## config.mk

```make
export PLATFORM = asap7
export DESIGN_NAME = png_chunk_packer
export DESIGN_NICKNAME = d
export VERILOG_FILES = /design/src/rtl/png_chunk_packer.sv
export SDC_FILE = /design/constraint.sdc
export NUM_CORES = 1
export LEC_CHECK = 0
export ABC_CLOCK_PERIOD_IN_PS = 620
export BUFFER_PORTS_ARGS = -buffer_cell BUFx2_ASAP7_75t_R
export CORE_ASPECT_RATIO = 0.7
export CORE_MARGIN = 1.5
export CORE_UTILIZATION = 45
export CORNER = TC
export DETAILED_ROUTE_END_ITERATION = 6
export MAX_ROUTING_LAYER = M5
export PLACE_DENSITY = 0.72
export SETUP_SLACK_MARGIN = 5.0
export SLEW_MARGIN = 15
export SYNTH_ARGS = -nofsm -noshare
export SYNTH_HDL_FRONTEND = slang
export SYNTH_SLANG_ARGS = --single-unit
export TNS_END_PERCENT = 20
```

## constraint.sdc

```tcl
# times in ps, capacitances in fF
create_clock -name clk -period 620 [get_ports clk]
set_input_delay 124 -clock clk [delete_from_list [all_inputs] [get_ports clk]]
set_output_delay 124 -clock clk [all_outputs]
set_load 2 [all_outputs]
```

## src/rtl/png_chunk_packer.sv

```systemverilog
// png_chunk_packer
// Wraps a raw byte stream in one PNG chunk: 4-byte length, 4-byte type,
// the data bytes, then the 4-byte CRC, all MSB first. The type and data
// bytes are mirrored to an external crc32 block with start/valid/last
// framing, and the CRC it returns is captured and emitted to close the chunk.
//
// Build option:
//   PNG_CHUNK_LEN_CHECK_EN - when defined, a start with len_i[31]=1 is
//   rejected: err_o pulses one cycle later and the block stays idle.
//   When undefined, err_o is tied low and every length is accepted.
module png_chunk_packer (
  input  logic        clk,
  input  logic        rstn,
  // chunk request
  input  logic        start_i,
  input  logic [31:0] len_i,
  input  logic [31:0] typ_i,
  // upstream data bytes
  input  logic        val_i,
  input  logic [7:0]  dat_i,
  output logic        rdy_o,
  // byte sink
  output logic        val_o,
  output logic [7:0]  dat_o,
  output logic        lst_o,
  input  logic        rdy_i,
  // crc32 feed
  output logic        crc_start_o,
  output logic        crc_val_o,
  output logic [7:0]  crc_dat_o,
  output logic        crc_lst_o,
  // crc32 result
  input  logic        crc_val_i,
  input  logic [31:0] crc_dat_i,
  // status
  output logic        busy_o,
  output logic        done_o,
  output logic        err_o
);

  typedef enum logic [2:0] {
    ST_IDLE,
    ST_LEN,
    ST_TYP,
    ST_DAT,
    ST_WAIT_CRC,
    ST_CRC
  } state_t;

  state_t      state_reg, state_next;
  logic [31:0] len_reg, len_next;
  logic [31:0] typ_reg, typ_next;
  logic [31:0] cnt_reg, cnt_next;
  logic [31:0] crc_reg, crc_next;
  logic [1:0]  bidx_reg, bidx_next;
  logic        crc_arm_reg, crc_arm_next;   // crc_lst_o sent, result pending
  logic        crc_cap_reg, crc_cap_next;   // crc_reg holds this chunk's CRC
  logic        done_reg, done_next;
  logic        err_reg, err_next;

  logic [31:0] cnt_inc;
  logic        cap_ok;
  logic        cap_now;
  logic        len_bad;

  // Header/CRC fields split into bytes; index 0 is the most significant byte
  // so the byte index doubles as the transmit order.
  logic [7:0] len_byte [4];
  logic [7:0] typ_byte [4];
  logic [7:0] crc_byte [4];

  genvar gi;
  generate
    for (gi = 0; gi < 4; gi++) begin : g_bytes
      assign len_byte[gi] = len_reg[31 - 8*gi -: 8];
      assign typ_byte[gi] = typ_reg[31 - 8*gi -: 8];
      assign crc_byte[gi] = crc_reg[31 - 8*gi -: 8];
    end
  endgenerate

`ifdef PNG_CHUNK_LEN_CHECK_EN
  // PNG caps chunk length at 2^31-1, so bit 31 set means an illegal length.
  assign len_bad = len_i[31];
`else
  assign len_bad = 1'b0;
`endif

  assign cnt_inc = cnt_reg + 32'd1;

  // The crc32 result is only taken once the last covered byte has gone out,
  // and only while the chunk is past its header.
  assign cap_ok  = (state_reg == ST_DAT) || (state_reg == ST_WAIT_CRC) ||
                   (state_reg == ST_CRC);
  assign cap_now = cap_ok && crc_arm_reg && !crc_cap_reg && crc_val_i;

  assign busy_o = (state_reg != ST_IDLE);
  assign done_o = done_reg;
  assign err_o  = err_reg;

  // State, counters and latched chunk fields.
  always_ff @(posedge clk or negedge rstn) begin
    if (!rstn) begin
      state_reg   <= ST_IDLE;
      len_reg     <= 32'd0;
      typ_reg     <= 32'd0;
      cnt_reg     <= 32'd0;
      crc_reg     <= 32'd0;
      bidx_reg    <= 2'd0;
      crc_arm_reg <= 1'b0;
      crc_cap_reg <= 1'b0;
      done_reg    <= 1'b0;
      err_reg     <= 1'b0;
    end else begin
      state_reg   <= state_next;
      len_reg     <= len_next;
      typ_reg     <= typ_next;
      cnt_reg     <= cnt_next;
      crc_reg     <= crc_next;
      bidx_reg    <= bidx_next;
      crc_arm_reg <= crc_arm_next;
      crc_cap_reg <= crc_cap_next;
      done_reg    <= done_next;
      err_reg     <= err_next;
    end
  end

  // Next-state logic and all byte-path outputs.
  always_comb begin
    state_next   = state_reg;
    len_next     = len_reg;
    typ_next     = typ_reg;
    cnt_next     = cnt_reg;
    crc_next     = crc_reg;
    bidx_next    = bidx_reg;
    crc_arm_next = crc_arm_reg;
    crc_cap_next = crc_cap_reg;
    done_next    = 1'b0;
    err_next     = 1'b0;
    rdy_o        = 1'b0;
    val_o        = 1'b0;
    dat_o        = 8'h00;
    lst_o        = 1'b0;
    crc_start_o  = 1'b0;
    crc_val_o    = 1'b0;
    crc_dat_o    = 8'h00;
    crc_lst_o    = 1'b0;

    case (state_reg)
      ST_IDLE: begin
        if (start_i) begin
          if (len_bad) begin
            err_next = 1'b1;
          end else begin
            crc_start_o  = 1'b1;
            len_next     = len_i;
            typ_next     = typ_i;
            cnt_next     = 32'd0;
            bidx_next    = 2'd0;
            crc_next     = 32'd0;
            crc_arm_next = 1'b0;
            crc_cap_next = 1'b0;
            state_next   = ST_LEN;
          end
        end
      end

      // Length bytes are framing only; crc32 never sees them.
      ST_LEN: begin
        val_o = 1'b1;
        dat_o = len_byte[bidx_reg];
        if (rdy_i) begin
          bidx_next = bidx_reg + 2'd1;
          if (bidx_reg == 2'd3) begin
            state_next = ST_TYP;
          end
        end
      end

      ST_TYP: begin
        val_o = 1'b1;
        dat_o = typ_byte[bidx_reg];
        if (rdy_i) begin
          crc_val_o = 1'b1;
          crc_dat_o = typ_byte[bidx_reg];
          bidx_next = bidx_reg + 2'd1;
          if (bidx_reg == 2'd3) begin
            if (len_reg == 32'd0) begin
              // Empty chunk: the last type byte closes the CRC.
              crc_lst_o  = 1'b1;
              state_next = crc_cap_reg ? ST_CRC : ST_WAIT_CRC;
            end else begin
              state_next = ST_DAT;
            end
          end
        end
      end

      // Zero-latency pass-through between upstream and sink.
      ST_DAT: begin
        val_o = val_i;
        dat_o = dat_i;
        rdy_o = rdy_i;
        if (val_i && rdy_i) begin
          crc_val_o = 1'b1;
          crc_dat_o = dat_i;
          cnt_next  = cnt_inc;
          if (cnt_inc == len_reg) begin
            crc_lst_o  = 1'b1;
            state_next = crc_cap_reg ? ST_CRC : ST_WAIT_CRC;
          end
        end
      end

      ST_WAIT_CRC: begin
        if (crc_cap_reg || cap_now) begin
          state_next = ST_CRC;
        end
      end

      ST_CRC: begin
        val_o = 1'b1;
        dat_o = crc_byte[bidx_reg];
        lst_o = (bidx_reg == 2'd3);
        if (rdy_i) begin
          bidx_next = bidx_reg + 2'd1;
          if (bidx_reg == 2'd3) begin
            done_next  = 1'b1;
            state_next = ST_IDLE;
          end
        end
      end

      default: begin
        state_next = ST_IDLE;
      end
    endcase

    // CRC handshake bookkeeping, shared by every state that closes the feed.
    if (crc_lst_o) begin
      crc_arm_next = 1'b1;
    end
    if (cap_now) begin
      crc_next     = crc_dat_i;
      crc_cap_next = 1'b1;
      crc_arm_next = 1'b0;
    end
  end

endmodule
```

# == Yosys cells after proc, flatten, opt, wreduce, memory -nomap -nowiden ==
# Index checks and enable logic that the tools add are counted.
# op_classes
n_mux,56
eq_ne,18
n_reduce_logical,24
bitwise,1
n_addsub,2
n_lt_le_gt_ge,1
# ops
op,n
2-to-1 mux 32 bit,4
2-to-1 mux 8 bit,8
case mux 32 bit (2 select lines),1
binary-select mux 8 bit (select 2 bit),3
2-to-1 mux 3 bit,11
adder 32 x 1 -> 32 bit (second input constant),1
== test 32 bit,1
zero test 32 bit,1
case mux 8 bit (4 select lines),1
2-to-1 mux 1 bit,20
case mux 3 bit (6 select lines),1
case mux 8 bit (2 select lines),1
!= test 2 bit (second input constant),6
!= test 2 x 1 -> 1 bit (second input constant),5
AND reduction 10 bit,1
nonzero test 3 bit,3
nonzero test 2 bit,4
== test 3 x 2 -> 1 bit (second input constant),2
== test 3 bit (second input constant),2
case mux 1 bit (2 select lines),3
AND reduction 2 bit,3
AND reduction 3 bit,2
logical AND 1 bit,4
2-to-1 mux 2 bit,2
10 further kinds,12
# word_totals
ff_bits,136
input_bits,110
wordCells,111
output_inout_bits,25

# == Longest topological paths before layout ==
# Gate-level depths: netlist (run 1).
# logic_depth
depth_word,9
depth_mapped,11
ltp_nobuf,8

# == Worst setup path after synthesis (run 1) ==
# No wires, ideal clock.
# synth_path
path_kind,reg2out
from,reg cnt_reg[1]
to,out crc_lst_o
path_stages_with_launch,12
required_time_ps,496.0
arrival_ps,413.6
slack_ps,82.4
n_path_buf,3
path_cell_list,DFFASRHQNx1 -> BUFx3 -> OR4x1 -> BUFx2 -> OR3x1 -> BUFx2 -> XNOR2x2 -> OR2x2 -> AND5x1 -> AND5x1 -> AND3x1 -> AO32x1
# synth_via
elab_chain_len,5
# synth_rtl
item,line,rtl
start: declaration,53,"logic [31:0] cnt_reg, cnt_next;"
start signal: assignment,117,cnt_reg <= cnt_next;
adder 32 x 1 -> 32 bit,88,assign cnt_inc = cnt_reg + 32'd1;
== test 32 bit,207,if (cnt_inc == len_reg) begin
2-to-1 mux 1 bit,207,
2-to-1 mux 1 bit,203,if (val_i && rdy_i) begin
case mux 1 bit (2 select lines),148,case (state_reg)
end: declaration,31,"output logic crc_lst_o,"
# Every way passes these cells.

# == Final worst setup path (run 1) ==
# layout_path
from,reg cnt_reg[23]
to,out crc_lst_o
# The elaborated chain is that of the path after synthesis.

==> results of run 1 <==
## worst paths after layout
kind / cells after the start / end / from
max in group asynchronous: 2 / typ_byte[27] / rstn
worst max-delay path: 9 / crc_lst_o / cnt_reg[23]
worst max register to register: 8 / crc_byte[29] / state_reg[0]
worst min register to register: 1 / cnt_reg[29] / cnt_reg[29]
min in group asynchronous: 1 / crc_byte[13] / rstn
worst min-delay path: 2 / len_byte[26] / len_i[26]
## what timing repair did
action                     in CTS  in global routing
cloned                          2                  0
gates resized for setup        10                  1
pin swaps                      15                  6
setup endpoints to repair       1                  1
setup buffers                  28                  1
## metal layers
layer / global-route usage, % / vias up
M6: - / 0
M1: - / 3726
M7: - / -
M3: 16.45 / 844
M4: 3.654 / 118
M5: 3.057 / 0
M2: 26.53 / 5770
## metrics by stage
stage               std cells  hold slack [ps]  util (%)
floorplan                1079            60.51         -
global placement         1258            62.68     50.90
detailed placement       1258            64.64     50.90
CTS                      1320            50.85     53.75
global route             1321            48.09     53.80
finish                   1321            55.61     53.80
## cells by family after synthesis
family / synth area share [%]
AO/OA/AOI/OAI: 28.75
XOR/XNOR: 5.070
buffers and inverters: 6.442
flip-flops: 39.75
other: 0.06745
AND/OR/NAND/NOR: 19.92
## cell type report
type | instances | area [sq um]
Fill cell | 1514 | 131.4
Multi-Input combinational cell | 669 | 70.14
Sequential cell | 136 | 51.55
Timing Repair Buffer | 183 | 14.68
Tie cell | 137 | 5.992
Clock buffer | 19 | 3.747
Tap cell | 104 | 3.033
Inverter | 60 | 2.639
Clock inverter | 13 | 1.166
## synthesized netlist by cell type (all sizes together)
library cell	number	share of area, %
DFFASRHQN	136	40
AO21	127	8.6
NOR2	81	5.5
OAI21	80	7.2
BUF	77	4.4
INV	60	2.0
OA21	57	4.5
OR2	46	3.1
NAND2	37	2.5
OA211	34	3.1
XNOR2	34	4.2
AO32	24	2.2
OR4	23	1.8
AND4	18	1.4
OR3	18	1.2
AND2	15	1.0
AND3	13	0.88
AND5	12	1.1
AO221	9	1.0
AOI21	7	0.63
XOR2	7	0.87
AO22	6	0.61
OAI22	6	0.67
NAND3	5	0.62
OR5	5	0.45
NOR3	3	0.37
AO31	1	0.18
AOI221	1	0.16
TIEHI	1	0.034
TIELO	1	0.034
## report_power, final
part | switching [mW] | internal [mW] | total (mW)
clock | 0.117 | 0.135 | 0.253
combinational | 0.284 | 0.369 | 0.654
sequential | 0.131 | 0.400 | 0.532
total | 0.533 | 0.905 | 1.44
==> impl_metrics.csv, run 1 <==
group,metric,value,unit
run_status,status,"finished, violations left",
run_status,violations,"setup timing",
placed_design,place_ws,46.51,ps
grt,track_usage,12.99,%
critical_path,crit_top_cell,"OR4x1",
job,max_cap_violations,0,
logic_synthesis,synth_area_per_cell,0.1374,sq um
detailed_routing,viasPerCell,7.917,
clock_tree,clk_path_buf_depth,2,
grt,grt_first_pass_wirelength,5036,um
detailed_routing,dr.pass1.iters,4,
die,rows,52,
critical_path,crit_type,"reg2out",
critical_path,cp_slowest_cell,"DFFASRHQNx1",
sta,clock.fmax,1576,MHz
sta,min_period,634.5,ps
placed_design,finalWeightedCongestion,0.7175,
die,start_util,45.62,%
clock_tree,clkTransAtPathRegs,16,ps
critical_path,endpoint_kind,"primary output",
grt,grt_max_degree,76,
detailed_routing,drtAntennaViolNets,0,
critical_path,cp_max_fo,7,
sta,hold_viol,0,
clock_tree,cts_tree,"built",
power,p_leak,110.6,nW
finish,finish.net_count,1314,
clock_tree,cts_sinks,136,
finish,num_antenna_cells,0,
detailed_routing,drtIter0Drc,356,
logic_synthesis,yosysWarnings,1,
power,power_density,9404,mW/mm^2
detailed_routing,route.m3.wl,1414,um
sta,setup_tns,-14.52,ps
detailed_routing,wl_m2,1337,um
power,ir_worst_vdd,3.228,mV
detailed_routing,wl_m4,443,um
critical_path,slowest_delay,86,ps
sta,setup_viol,1,
logic_synthesis,postSynthCellCount,944,
sta,skew,5.954,ps
logic_synthesis,ys_ff_latch,136,
detailed_routing,drc,0,
sta,slew_headroom,36.74,%
detailed_routing,wire_per_inst,2.513,um
die,ios,135,
placed_design,placed_area,144.7,sq um
logic_synthesis,syn_area,129.7,sq um
sta,period_share,102.3,%
sta,slew_violations,0,
die,die_h,17.20,um
placed_design,hpwl,2407,um
detailed_routing,route.vias.total,10458,
critical_path,worstPathCellList,"OR4x1, OR5x1, OR4x1, AO22x2, XNOR2x2, AND4x1, AND3x1, AO32x1, BUFx3",
detailed_routing,routed_wl,3320,um
critical_path,r2r_setup_slack,147,ps
die,coreArea,284.3,sq um
finish,area_delta_synth_final,17.94,%
die,die_w,23.29,um
sta,rsz0062_at_grt,"true",
sta,setup_ws,-14.52,ps
clock_tree,worstSkewPairLatency,89,ps
grt,grt_pass1_vias,9012,
detailed_routing,top_layer_used,"M5",
critical_path,path_buf_inv,1,
grt,grt.overflow.total,0,
clock_tree,cts_buffers,17,
critical_path,cp.required,496,ps
critical_path,cp-start-kind,"register",
clock_tree,cts_root_buffer,"BUFx4",
logic_synthesis,ys_seq_area_share,39.75,%
placed_design,io_buffers,133,
finish,fin_area,153.0,sq um
critical_path,cp_data_arrival_time,511,ps
die,dieArea,400.7,sq um
min_path,worstHoldPathType,"in2reg",
sta,worstMarginPinSlew,202.4,ps
logic_synthesis,netlist-cell-type-count,34,
clock_tree,cts-htree-levels,4,
critical_path,crit_family,"simple AND/OR/NAND/NOR gates",
finish,drive_above_1_share,34.35,%
power,power,1.438,mW
finish,mostFrequentLayoutCells,"136 x DFFASRHQNx1, 136 x TIEHIx1, 132 x BUFx2",
clock_tree,cts_hold_buf,0,
Note: power is estimated with default switching activity, not from simulation.
==> run 2: changes to the inputs <==
- CTS_BUF_LIST: unset -> BUFx8_ASAP7_75t_R
==> impl_metrics.csv, run 2 (synthesis results as in run 1) <==
group,metric,value,unit
power,power_density,9222,mW/mm^2
power,ir_worst_vdd,3.053,mV
die,ios,135,
clock_tree,cts_root_buffer,"BUFx8",
finish,post-route-util,53.70,%
die,dieArea,400.7,sq um
sta,setup_viol,0,
placed_design,hpwl,2407,um
grt,grt.overflow.total,0,
grt,grt_pass1_vias,8926,
power,p_leak,109.9,nW
critical_path,cp.required,496,ps
die,die_w,23.29,um
detailed_routing,drtAntennaViolNets,0,
critical_path,crit_top_cell,"OR4x1",
detailed_routing,drc,0,
grt,grt_max_degree,76,
sta,holdWs,69.33,ps
detailed_routing,wire_per_inst,2.506,um
critical_path,endpoint_kind,"primary output",
clock_tree,worstSkewPairLatency,67,ps
critical_path,cp-start-kind,"register",
clock_tree,cts_sinks,136,
sta,clock.fmax,1629,MHz
finish,finish.net_count,1318,
sta,period_share,99.01,%
critical_path,slowest_delay,61,ps
clock_tree,cts-htree-levels,4,
clock_tree,cts_buffers,17,
detailed_routing,route.vias.total,10412,
critical_path,worstPathCellList,"OR4x1, OR4x1, BUFx6f, OR4x2, XNOR2x2, OA21x2, AND4x1, AND3x1, AO32x1, BUFx3",
run_status,status,"completed",
die,die_h,17.20,um
sta,worstMarginPinSlew,207.0,ps
clock_tree,clkTransAtPathRegs,17,ps
job,max_cap_violations,0,
die,start_util,45.62,%
clock_tree,clk_path_buf_depth,2,
critical_path,cp_max_fo,6,
critical_path,cp_data_arrival_time,490,ps
die,coreArea,284.3,sq um
critical_path,path_buf_inv,2,
detailed_routing,dr.pass1.iters,4,
finish,mostFrequentLayoutCells,"136 x DFFASRHQNx1, 136 x TIEHIx1, 132 x BUFx2",
sta,hold_viol,0,
placed_design,io_buffers,133,
detailed_routing,route.m3.wl,1411,um
detailed_routing,top_layer_used,"M5",
detailed_routing,wl_m4,455,um
critical_path,cp_slowest_cell,"DFFASRHQNx1",
sta,slew_violations,0,
sta,min_period,613.9,ps
placed_design,finalWeightedCongestion,0.7175,
min_path,worstHoldPathType,"reg2reg",
sta,rsz0062_at_grt,"true",
die,rows,52,
detailed_routing,viasPerCell,7.858,
clock_tree,cts_tree,"built",
detailed_routing,routed_wl,3321,um
grt,grt_first_pass_wirelength,4961,um
critical_path,crit_family,"simple AND/OR/NAND/NOR gates",
finish,drive_above_1_share,34.56,%
sta,slew_headroom,35.32,%
critical_path,crit_type,"reg2out",
detailed_routing,drtIter0Drc,346,
detailed_routing,wl_m2,1327,um
finish,area_delta_synth_final,17.72,%
finish,num_antenna_cells,0,
grt,track_usage,12.79,%
sta,skew,5.129,ps
[run 2: changes by cell type in the layout (fill, tap and decap cells not counted), sizes merged]
cell  before  now
INV       73   74
BUF      202  205
[run 2: repair_timing]
| action | 4_1_cts | 5_1_grt |
|---|---|---|
| pin swaps | 13 | 9 |
| setup buffers | 24 | 9 |
| setup endpoints to repair | 1 | 1 |
| hold buffers | 0 | 0 |
| gates cloned | 0 | 2 |
| resized for setup | 7 | 3 |
[run 2: layout make-up]
type | count | area, sq um
Clock buffer | 18 | 3.149
Clock inverter | 14 | 1.225
Fill cell | 1510 | 131.6
Inverter | 60 | 2.639
Multi-Input combinational cell | 669 | 70.10
Sequential cell | 136 | 51.55
Tap cell | 104 | 3.033
Tie cell | 137 | 5.992
Timing Repair Buffer | 187 | 14.97
[run 2: per-stage QoR]
stage / std cells / cell area, sq um / power (mW) / setup slack (ps) / setup TNS [ps]
floorplan: 1079 / 135.6 / 1.072 / 82.42 / 0
global placement: 1258 / 144.7 / 1.160 / 49.23 / 0
detailed placement: 1258 / 144.7 / 1.166 / 46.51 / 0
CTS: 1314 / 151.5 / 1.397 / 5.837 / 0
global route: 1325 / 152.7 / 1.456 / -3.098 / -3.098
finish: 1325 / 152.7 / 1.408 / 6.139 / 0
[run 2: final timing paths]
kind	to	slack, ps	depth (start not counted)	from
setup reg to reg	crc_byte[29]	145	8	state_reg[0]
setup / recovery	crc_lst_o	6	10	cnt_reg[1]
hold reg to reg	cnt_reg[29]	69	1	cnt_reg[29]
max in group asynchronous	typ_byte[27]	397	2	rstn
hold / removal	cnt_reg[29]	69	1	cnt_reg[29]
min in group asynchronous	crc_byte[5]	87	1	rstn
[run 2: per-layer routing]
| layer | track usage (%) | vias up |
|---|---|---|
| M1 | - | 3734 |
| M2 | 26.20 | 5731 |
| M3 | 16.22 | 827 |
| M4 | 3.431 | 120 |
| M5 | 3.057 | 0 |
| M6 | - | 0 |
| M7 | - | - |
[run 2: worst reg2reg max path: stages (launching register included)]
cell and delay [ps]:
DFFASRHQNx1 73, INVx1 40, AND3x1 79, AO21x1 33
AND4x1 43, INVx2 69, BUFx6f 65, OAI21x1 29
OA21x2 25
[run 2: power breakdown]
| group | switching [mW] | internal (mW) |
|---|---|---|
| sequential | 0.131 | 0.400 |
| combinational | 0.284 | 0.371 |
| clock | 0.113 | 0.109 |
| total | 0.528 | 0.880 |
==> run 3: changes to the inputs <==
- PLACE_DENSITY: 0.72 -> 0.7
==> impl_metrics.csv, run 3 (synthesis results as in run 1) <==
group,metric,value,unit
die,ios,135,
clock_tree,cts_root_buffer,"BUFx8",
grt,grt_pass1_vias,9004,
clock_tree,worstSkewPairLatency,67,ps
die,coreArea,284.3,sq um
grt,grt_first_pass_wirelength,4956,um
grt,grt.m3_usage,16.23,%
sta,rsz0062_at_grt,"true",
clock_tree,clkTransAtPathRegs,16,ps
placed_design,io_buffers,133,
finish,post-route-util,53.86,%
grt,top_usage_layer,"M2",
detailed_routing,dr.pass1.iters,4,
detailed_routing,routed_wl,3318,um
run_status,status,"completed",
detailed_routing,route.vias.total,10435,
clock_tree,cts_hold_buf,0,
job,max_cap_violations,0,
sta,clock.fmax,1633,MHz
grt,grt_max_degree,98,
finish,mostFrequentLayoutCells,"136 x DFFASRHQNx1, 136 x TIEHIx1, 133 x BUFx2",
sta,skew,6.597,ps
critical_path,r2r_setup_slack,140,ps
critical_path,cp.required,496,ps
power,ir_worst_vdd,3.789,mV
die,start_util,45.62,%
clock_tree,clk_path_buf_depth,2,
sta,setup_tns,0,ps
die,dieArea,400.7,sq um
detailed_routing,viasPerCell,7.864,
power,p_leak,110.2,nW
die,rows,52,
placed_design,place_ws,37.84,ps
finish,area_delta_synth_final,18.08,%
sta,setup_ws,7.737,ps
sta,slew_headroom,32.84,%
critical_path,cp-start-kind,"register",
die,die_h,17.20,um
min_path,hold_depth,1,
clock_tree,cts_buffers,17,
sta,period_share,98.75,%
sta,min_period,612.3,ps
clock_tree,cts_sinks,136,
critical_path,endpoint_kind,"primary output",
detailed_routing,drtIter0Drc,397,
min_path,worstHoldPathType,"reg2reg",
grt,track_usage,12.79,%
finish,drive_above_1_share,34.83,%
sta,worstMarginPinSlew,214.9,ps
critical_path,cp_data_arrival_time,488,ps
sta,hold_viol,0,
sta,slew_violations,0,
finish,num_antenna_cells,0,
critical_path,r2r_cells,7,
placed_design,hpwl,2391,um
clock_tree,cts-htree-levels,4,
die,die_w,23.29,um
grt,grt_use_m4,3.586,%
power,power_density,9219,mW/mm^2
detailed_routing,drc,0,
grt,grt.overflow.total,0,
placed_design,finalWeightedCongestion,0.7255,
finish,finish.net_count,1321,
grt,grtUsagem2,26.20,%
critical_path,cp_max_fo,6,
clock_tree,cts_tree,"built",
detailed_routing,wire_per_inst,2.500,um
critical_path,crit_type,"reg2out",
sta,setup_viol,0,
detailed_routing,drtAntennaViolNets,0,
## run 3: worst paths after layout
kind / from / to
max: cnt_reg[2] / crc_lst_o
max in group asynchronous: rstn / crc_byte[29]
min reg2reg: cnt_reg[12] / cnt_reg[12]
max reg2reg: state_reg[0] / cnt_reg[3]
min: cnt_reg[12] / cnt_reg[12]
min in group asynchronous: rstn / crc_byte[5]
## run 3: repair_timing
action | CTS | global route
cloned | 2 | 0
setup buffers | 28 | 10
pin swaps | 11 | 9
endpoints found under the hold margin | 0 | 0
setup endpoints to repair | 1 | 1
gates resized for setup | 11 | 3
## run 3: final cells by class
type                       instances  area (sq um)
multi-input combinational        669         70.38
clock buffer                      21         3.674
timing repair buffer             190         15.22
tie                              137         5.992
tap                              104         3.033
inverter                          60         2.639
clock inverter                    10        0.6415
sequential                       136         51.55
fill                            1536         131.2
## run 3: power by group
| part | internal [mW] | leakage (nW) | total, mW | switching (mW) |
|---|---|---|---|---|
| sequential | 0.400 | 23.4 | 0.529 | 0.129 |
| combinational | 0.377 | 81.2 | 0.664 | 0.287 |
| clock | 0.119 | 5.63 | 0.219 | 0.0998 |
## run 3: per-layer routing
layer  share of wire [%]  wire, um
M2                    40      1330
M3                    42      1409
M6                     0         0
M4                    13       447
M7                     0         0
M5                   3.9       131
## run 3: worst max-delay path, stage by stage (launching register included)
cell         delay, ps
DFFASRHQNx1         62
OR4x1               53
OR4x1               56
BUFx2               36
OR2x2               32
NAND3x1             24
AND4x1              38
AND5x2              40
AND3x1              26
AO32x1              28
BUFx3               22
## run 3: through the flow
| stage | instance area [sq um] | instances | hold WS (ps) | power (mW) |
|---|---|---|---|---|
| after floorplan | 135.6 | 1079 | 60.51 | 1.072 |
| after global placement | 144.5 | 1256 | 62.73 | 1.162 |
| after detailed placement | 144.5 | 1256 | 64.28 | 1.167 |
| after CTS | 152.0 | 1317 | 64.47 | 1.399 |
| after global routing | 153.1 | 1327 | 66.85 | 1.457 |
| final | 153.1 | 1327 | 64.97 | 1.412 |
